File: src/rtl/sprite_compositor_if.sv
// Pixel/colour bus between the address-generation side and the sprite compositor.
// The master drives pixel inputs; the slave (compositor) drives registered video outputs.
interface sprite_compositor_if #(
   parameter int unsigned NUM_LAYERS  = 8,
   parameter int unsigned COLOR_W     = 24,
   parameter int unsigned ANIM_FRAMES = 4
);
   localparam int unsigned HitW = $clog2(NUM_LAYERS) + 1;
   localparam int unsigned AfW  = (ANIM_FRAMES > 1) ? $clog2(ANIM_FRAMES) : 1;

   logic                          pix_valid;
   logic [9:0]                    DrawX;
   logic [9:0]                    DrawY;
   logic [NUM_LAYERS-1:0]         layer_hit;
   logic [NUM_LAYERS*COLOR_W-1:0] layer_color;
   logic [COLOR_W-1:0]            bg_color;
   logic [1:0]                    mode;
   logic                          frame_start;
   logic                          anim_en;

   logic [AfW-1:0]                anim_frame;
   logic                          out_valid;
   logic [7:0]                    VGA_R;
   logic [7:0]                    VGA_G;
   logic [7:0]                    VGA_B;
   logic [9:0]                    out_x;
   logic [9:0]                    out_y;
   logic [HitW-1:0]               hit_layer;

   modport master (
      output pix_valid, DrawX, DrawY, layer_hit, layer_color, bg_color, mode,
      output frame_start, anim_en,
      input  anim_frame, out_valid, VGA_R, VGA_G, VGA_B, out_x, out_y, hit_layer
   );

   modport slave (
      input  pix_valid, DrawX, DrawY, layer_hit, layer_color, bg_color, mode,
      input  frame_start, anim_en,
      output anim_frame, out_valid, VGA_R, VGA_G, VGA_B, out_x, out_y, hit_layer
   );
endinterface

File: src/rtl/sprite_compositor.sv
// Two-stage priority compositor of NUM_LAYERS colour-keyed sprite layers over a background,
// plus the global animation-frame counter. All outputs are registered.
module sprite_compositor #(
   parameter int unsigned         NUM_LAYERS  = 8,
   parameter int unsigned         COLOR_W     = 24,
   parameter logic [COLOR_W-1:0]  KEY_COLOR   = 24'hFFFFFF,
   parameter int unsigned         ANIM_FRAMES = 4,
   parameter int unsigned         ANIM_DIV    = 8
) (
   input  logic                Clk,
   input  logic                Reset,
   sprite_compositor_if.slave  bus
);
   localparam int unsigned HitW = $clog2(NUM_LAYERS) + 1;
   localparam int unsigned AfW  = (ANIM_FRAMES > 1) ? $clog2(ANIM_FRAMES) : 1;
   localparam int unsigned DivW = (ANIM_DIV > 1) ? $clog2(ANIM_DIV) : 1;
   localparam int unsigned LcW  = NUM_LAYERS * COLOR_W;

   // Stage 1 registers
   logic                  v1_q;
   logic [9:0]            x1_q, y1_q;
   logic [1:0]            mode1_q;
   logic [COLOR_W-1:0]    bg1_q;
   logic [NUM_LAYERS-1:0] opaque1_q, opaque_d;
   logic [LcW-1:0]        col1_q;

   // Output registers
   logic                  v2_q;
   logic [9:0]            x2_q, y2_q;
   logic [COLOR_W-1:0]    rgb_q, rgb_d;
   logic [HitW-1:0]       hit_q, hit_d;

   // Animation state
   logic [DivW-1:0]       div_q, div_d;
   logic [AfW-1:0]        af_q, af_d;

   always_comb begin
      opaque_d = '0;
      for (int i = 0; i < NUM_LAYERS; i++) begin
         opaque_d[i] = bus.layer_hit[i] &&
                       (bus.layer_color[i*COLOR_W +: COLOR_W] != KEY_COLOR);
      end
   end

   always_ff @(posedge Clk) begin
      if (Reset) begin
         v1_q      <= 1'b0;
         x1_q      <= '0;
         y1_q      <= '0;
         mode1_q   <= '0;
         bg1_q     <= '0;
         opaque1_q <= '0;
         col1_q    <= '0;
      end else begin
         v1_q      <= bus.pix_valid;
         x1_q      <= bus.DrawX;
         y1_q      <= bus.DrawY;
         mode1_q   <= bus.mode;
         bg1_q     <= bus.bg_color;
         opaque1_q <= opaque_d;
         col1_q    <= bus.layer_color;
      end
   end

   // Scan from the lowest priority upward so the lowest opaque index is written last.
   always_comb begin
      rgb_d = bg1_q;
      hit_d = '1;
      unique case (mode1_q)
         2'd0: begin
            for (int i = NUM_LAYERS - 1; i >= 0; i--) begin
               if (opaque1_q[i]) begin
                  rgb_d = col1_q[i*COLOR_W +: COLOR_W];
                  hit_d = HitW'(i);
               end
            end
         end
         2'd1: rgb_d = 24'h880088;
         2'd2: rgb_d = {8'h7B, 8'hFF, 8'h7F - {1'b0, x1_q[9:3]}};
         2'd3: rgb_d = '0;
      endcase
   end

   always_ff @(posedge Clk) begin
      if (Reset) begin
         v2_q  <= 1'b0;
         x2_q  <= '0;
         y2_q  <= '0;
         rgb_q <= '0;
         hit_q <= '1;
      end else begin
         v2_q  <= v1_q;
         x2_q  <= x1_q;
         y2_q  <= y1_q;
         rgb_q <= rgb_d;
         hit_q <= hit_d;
      end
   end

   always_comb begin
      div_d = div_q;
      af_d  = af_q;
      if (bus.frame_start && bus.anim_en) begin
         if (div_q == DivW'(ANIM_DIV - 1)) begin
            div_d = '0;
            af_d  = (af_q == AfW'(ANIM_FRAMES - 1)) ? '0 : af_q + 1'b1;
         end else begin
            div_d = div_q + 1'b1;
         end
      end
   end

   always_ff @(posedge Clk) begin
      if (Reset) begin
         div_q <= '0;
         af_q  <= '0;
      end else begin
         div_q <= div_d;
         af_q  <= af_d;
      end
   end

   assign bus.out_valid  = v2_q;
   assign bus.out_x      = x2_q;
   assign bus.out_y      = y2_q;
   assign bus.VGA_R      = rgb_q[16 +: 8];
   assign bus.VGA_G      = rgb_q[8 +: 8];
   assign bus.VGA_B      = rgb_q[0 +: 8];
   assign bus.hit_layer  = hit_q;
   assign bus.anim_frame = af_q;
endmodule

File: src/flat_wrapper.sv
// flat-port wrapper written by rule: the top's interface ports become plain ports
module sprite_compositor_flat 
#(
   parameter int unsigned         NUM_LAYERS  = 8,
   parameter int unsigned         COLOR_W     = 24,
   parameter logic [COLOR_W-1:0]  KEY_COLOR   = 24'hFFFFFF,
   parameter int unsigned         ANIM_FRAMES = 4,
   parameter int unsigned         ANIM_DIV    = 8
)
  (Clk, Reset, bus_pix_valid, bus_DrawX, bus_DrawY, bus_layer_hit, bus_layer_color, bus_bg_color, bus_mode, bus_frame_start, bus_anim_en, bus_anim_frame, bus_out_valid, bus_VGA_R, bus_VGA_G, bus_VGA_B, bus_out_x, bus_out_y, bus_hit_layer);
  sprite_compositor_if #(.NUM_LAYERS(NUM_LAYERS), .COLOR_W(COLOR_W), .ANIM_FRAMES(ANIM_FRAMES)) bus_i ();
  input  logic Clk;
  input  logic Reset;
  input wire logic [$bits(bus_i.pix_valid)-1:0] bus_pix_valid;
  input wire logic [$bits(bus_i.DrawX)-1:0] bus_DrawX;
  input wire logic [$bits(bus_i.DrawY)-1:0] bus_DrawY;
  input wire logic [$bits(bus_i.layer_hit)-1:0] bus_layer_hit;
  input wire logic [$bits(bus_i.layer_color)-1:0] bus_layer_color;
  input wire logic [$bits(bus_i.bg_color)-1:0] bus_bg_color;
  input wire logic [$bits(bus_i.mode)-1:0] bus_mode;
  input wire logic [$bits(bus_i.frame_start)-1:0] bus_frame_start;
  input wire logic [$bits(bus_i.anim_en)-1:0] bus_anim_en;
  output wire logic [$bits(bus_i.anim_frame)-1:0] bus_anim_frame;
  output wire logic [$bits(bus_i.out_valid)-1:0] bus_out_valid;
  output wire logic [$bits(bus_i.VGA_R)-1:0] bus_VGA_R;
  output wire logic [$bits(bus_i.VGA_G)-1:0] bus_VGA_G;
  output wire logic [$bits(bus_i.VGA_B)-1:0] bus_VGA_B;
  output wire logic [$bits(bus_i.out_x)-1:0] bus_out_x;
  output wire logic [$bits(bus_i.out_y)-1:0] bus_out_y;
  output wire logic [$bits(bus_i.hit_layer)-1:0] bus_hit_layer;
  assign bus_i.pix_valid = bus_pix_valid;
  assign bus_i.DrawX = bus_DrawX;
  assign bus_i.DrawY = bus_DrawY;
  assign bus_i.layer_hit = bus_layer_hit;
  assign bus_i.layer_color = bus_layer_color;
  assign bus_i.bg_color = bus_bg_color;
  assign bus_i.mode = bus_mode;
  assign bus_i.frame_start = bus_frame_start;
  assign bus_i.anim_en = bus_anim_en;
  assign bus_anim_frame = bus_i.anim_frame;
  assign bus_out_valid = bus_i.out_valid;
  assign bus_VGA_R = bus_i.VGA_R;
  assign bus_VGA_G = bus_i.VGA_G;
  assign bus_VGA_B = bus_i.VGA_B;
  assign bus_out_x = bus_i.out_x;
  assign bus_out_y = bus_i.out_y;
  assign bus_hit_layer = bus_i.hit_layer;
  sprite_compositor #(.NUM_LAYERS(NUM_LAYERS), .COLOR_W(COLOR_W), .KEY_COLOR(KEY_COLOR), .ANIM_FRAMES(ANIM_FRAMES), .ANIM_DIV(ANIM_DIV)) u_core (.Clk(Clk), .Reset(Reset), .bus(bus_i));
endmodule
File: config.mk
export PLATFORM = asap7
export DESIGN_NAME = sprite_compositor_flat
export DESIGN_NICKNAME = d
export VERILOG_FILES = /design/src/rtl/sprite_compositor_if.sv /design/src/rtl/sprite_compositor.sv /design/src/flat_wrapper.sv
export SDC_FILE = /design/constraint.sdc
export NUM_CORES = 1
export LEC_CHECK = 0
export BUFFER_PORTS_ARGS = -buffer_cell BUFx4_ASAP7_75t_R
export CORE_ASPECT_RATIO = 1.25
export CORE_UTILIZATION = 35
export CORNER = TC
export DETAILED_ROUTE_END_ITERATION = 12
export PLACE_DENSITY = 0.56
export SYNTH_ARGS = -nofsm -noshare
export SYNTH_HDL_FRONTEND = slang
export SYNTH_SLANG_ARGS = --single-unit
File: constraint.sdc
# times in ps, capacitances in fF
create_clock -name Clk -period 230 [get_ports Clk]
set_input_delay 0 -clock Clk [delete_from_list [all_inputs] [get_ports Clk]]
set_output_delay 0 -clock Clk [all_outputs]
set_load 2 [all_outputs]
==> impl_metrics.env <==
export IMPL_vias=14332
export IMPL_maxCapViolCount=0
export IMPL_n_antenna_cell=0
export IMPL_multi_input_area_um2=67.7
export IMPL_fill_cells=2315
export IMPL_dp_final_hpwl_mm=3.92
export IMPL_htree_levels=1
export IMPL_synth_fp_nets=1438
export IMPL_insertion_delay_ps=89
export IMPL_dieArea_um2=567
export IMPL_top_usage_layer="M2"
export IMPL_startpoint_type="flop"
export IMPL_numCtsBuffers=17
export IMPL_finalCriticalPeriod_ps=246
export IMPL_cts_sinks=301
export IMPL_grt_pass1_wl_mm=7.19
export IMPL_ys_ff_latch=301
export IMPL_rows=89
export IMPL_ys_warnings_count=1
export IMPL_grtUsageTotal=0.103
export IMPL_utilization=0.564
export IMPL_synth_seq_area_share=0.527
export IMPL_critPathMaxFanout=41
export IMPL_clk_path_buf_depth=3
export IMPL_synth_distinct_cells=30
export IMPL_worstSetupPathType="flop to flop"
export IMPL_m4_usage=0.0278
export IMPL_drive_above_1_share=0.645
export IMPL_max_freq_ghz=4.06
export IMPL_slew_headroom=0.616
export IMPL_final_cells=2396
export IMPL_start_util=0.356
export IMPL_first_global_vias=12531
export IMPL_dpl_cell_count=1629
export IMPL_setup_viol=24
export IMPL_powerDensity_nw_per_um2=13700
export IMPL_vias_per_cell=5.98
export IMPL_reg2reg_slack_ps=-16
export IMPL_m3_usage=0.215
export IMPL_wl_per_cell_um=2.19
export IMPL_path_clk_slew_ps=19
export IMPL_use_m2=0.226
export IMPL_worst_pin_slew_ps=123
export IMPL_pin_count=302
export IMPL_syn2layout_area_growth_pct=58.4
export IMPL_skew_ps=9.49
export IMPL_core_um2=467
export IMPL_chipWidth_um=21.5
export IMPL_drtIter0Drc=293
export IMPL_netlist_instances=1187
export IMPL_grt_overflow=0
export IMPL_wirelength_mm=5.25
export IMPL_cp_data_required_time_ps=301
export IMPL_rsz0062_at_grt="yes"
export IMPL_leakage_uw=0.245
export IMPL_hold_viol_final=283
export IMPL_power_total_uw=3620
export IMPL_final_max_slew_viol_count=0
export IMPL_cts_tree="built"
export IMPL_hp_class="input pin to flop"
export IMPL_numPortBuffers=301
export IMPL_synth_flop_cell="DFFHQNx1"
export IMPL_violations="hold timing, setup timing"
export IMPL_cts_setup_buffers=0
export IMPL_place_gp_congestion=0.602
export IMPL_dieHeight_um=26.4
export IMPL_root_buffer="BUFx8"
export IMPL_synth_avg_cell_area_um2=0.140
export IMPL_dr_pass1_iters=4
export IMPL_fin_ws_ps=-16.1
export IMPL_antenna_left=0
export IMPL_critPathArrivalTime_ps=317
export IMPL_nets=2458
export IMPL_drc_errors=0
export IMPL_vdd_drop_max_v=0.00648
export IMPL_grt_max_degree=100
export IMPL_status="complete, but fails checks"
export IMPL_cp_end_kind="flop"
export IMPL_regArea_um2=87.8
export IMPL_synthArstFlopShare=0
export IMPL_min_period_over_period=1.07
export IMPL_holdWs_ps=-57.3
export IMPL_netlist_area_um2=166
[per-stage QoR]
step	instance area [um^2]	setup TNS, ps	setup slack (ps)	hold WS (ps)
final	264	-275	-16.1	-57.3
after global routing	264	-399	-22.6	-61.9
after CTS	234	-197	-12.4	-64.0
after detailed placement	201	-192	-14.2	24.1
after global placement	201	-126	-11.9	24.1
after floorplan	166	0	0.267	-4.50
[logic make-up after synthesis]
group | count (synthesis) | synth area share
simple gates | 477 | 0.260
flops | 301 | 0.527
compound gates | 222 | 0.143
buf+inv | 185 | 0.0681
xor+xnor | 2 | 0.00193
[area by class of cell]
type | count | area share
multi-input combinational | 702 | 0.257
sequential | 301 | 0.333
clock buffer | 24 | 0.0277
clock inverter | 6 | 0.00343
tap | 178 | 0.0197
timing repair buffer | 1076 | 0.341
inverter | 109 | 0.0184
[cells in the mapped netlist, types with 24 or more instances]
cell type,count,area [um^2]
DFFHQNx1,301,87.8
AND2x2,244,21.3
INVx1,107,4.68
NOR2x1,94,8.22
AO21x1,77,6.74
BUFx2,60,4.37
OA21x2,55,5.61
OAI21x1,48,5.60
AND4x1,40,4.08
NAND2x1,38,3.32
AO221x1,31,4.52
AND5x1,24,2.80
[state kept, by name, indices dropped and copies added (netlist names), 2 cells and up]
signal	count
u_core.rgb_q	24
u_core.bus.out_y	10
u_core.bus.hit_layer	4
u_core.bus.out_x	10
u_core.x1_q	10
u_core.div_q	3
u_core.bg1_q	24
u_core.bus.anim_frame	2
u_core.mode1_q	2
u_core.opaque1_q	8
u_core.y1_q	10
u_core.col1_q	192
[cells in the final DEF, fill, tap and decap left out, types with 2 or more instances in the layout]
cell type | netlist | final
BUFx12f | 3 | 3
BUFx3 | 8 | 13
AND2x2 | 244 | 244
BUFx6f | 3 | 19
AOI21x1 | 3 | 3
INVx2 | 2 | 2
AND5x1 | 24 | 24
OR3x1 | 8 | 8
AND4x1 | 40 | 40
BUFx4 | 0 | 301
AO21x1 | 77 | 77
NAND2x1 | 38 | 38
BUFx24 | 0 | 4
AND3x1 | 23 | 23
OR2x2 | 4 | 4
OAI21x1 | 48 | 48
NOR2x1 | 94 | 89
BUFx10 | 0 | 6
INVx1 | 107 | 106
DFFHQNx2 | 0 | 4
BUFx16f | 0 | 14
BUFx2 | 60 | 736
BUFx8 | 0 | 3
OA211x2 | 5 | 5
DFFHQNx1 | 301 | 297
NOR2x2 | 0 | 5
OA21x2 | 55 | 55
INVx6 | 0 | 2
AO221x1 | 31 | 31
[report_power, final]
group	switching (uW)	total (uW)	internal (uW)
clock	562	1260	699
sequential	47.8	1660	1610
combinational	258	702	444
total	868	3620	2750
[what timing repair did]
action | CTS | global route
cloned | 2 | 0
setup endpoints to repair | 23 | 25
gates resized for setup | 2 | 10
endpoints found under the hold margin | 289 | 284
hold buffers | 333 | 402
pin swaps | 1 | 6
[final timing paths]
kind | startpoint | to | depth (start not counted)
hold reg to reg | u_core.y1_q[2] | u_core.bus.out_y[2] | 1
setup reg to reg | u_core.opaque1_q[7] | u_core.rgb_q[13] | 6
setup / recovery | u_core.opaque1_q[7] | u_core.rgb_q[13] | 6
hold / removal | bus_layer_color[86] | u_core.col1_q[86] | 2
[metal layers]
layer  vias to the layer above  wire length, um
M1                        5905                -
M2                        7496             1970
M3                         754             2650
M4                         177              397
M5                           0              229
M6                           0                0
M7                           -                0
[worst max-delay path: stages, from the launching register on]
cell and delay, ps:
DFFHQNx2 68, BUFx12f 31, NOR2x1 15, AO21x1 22, AO221x1 34, AND4x1 32, OA21x2 22
(Power assumes the default switching activity.)
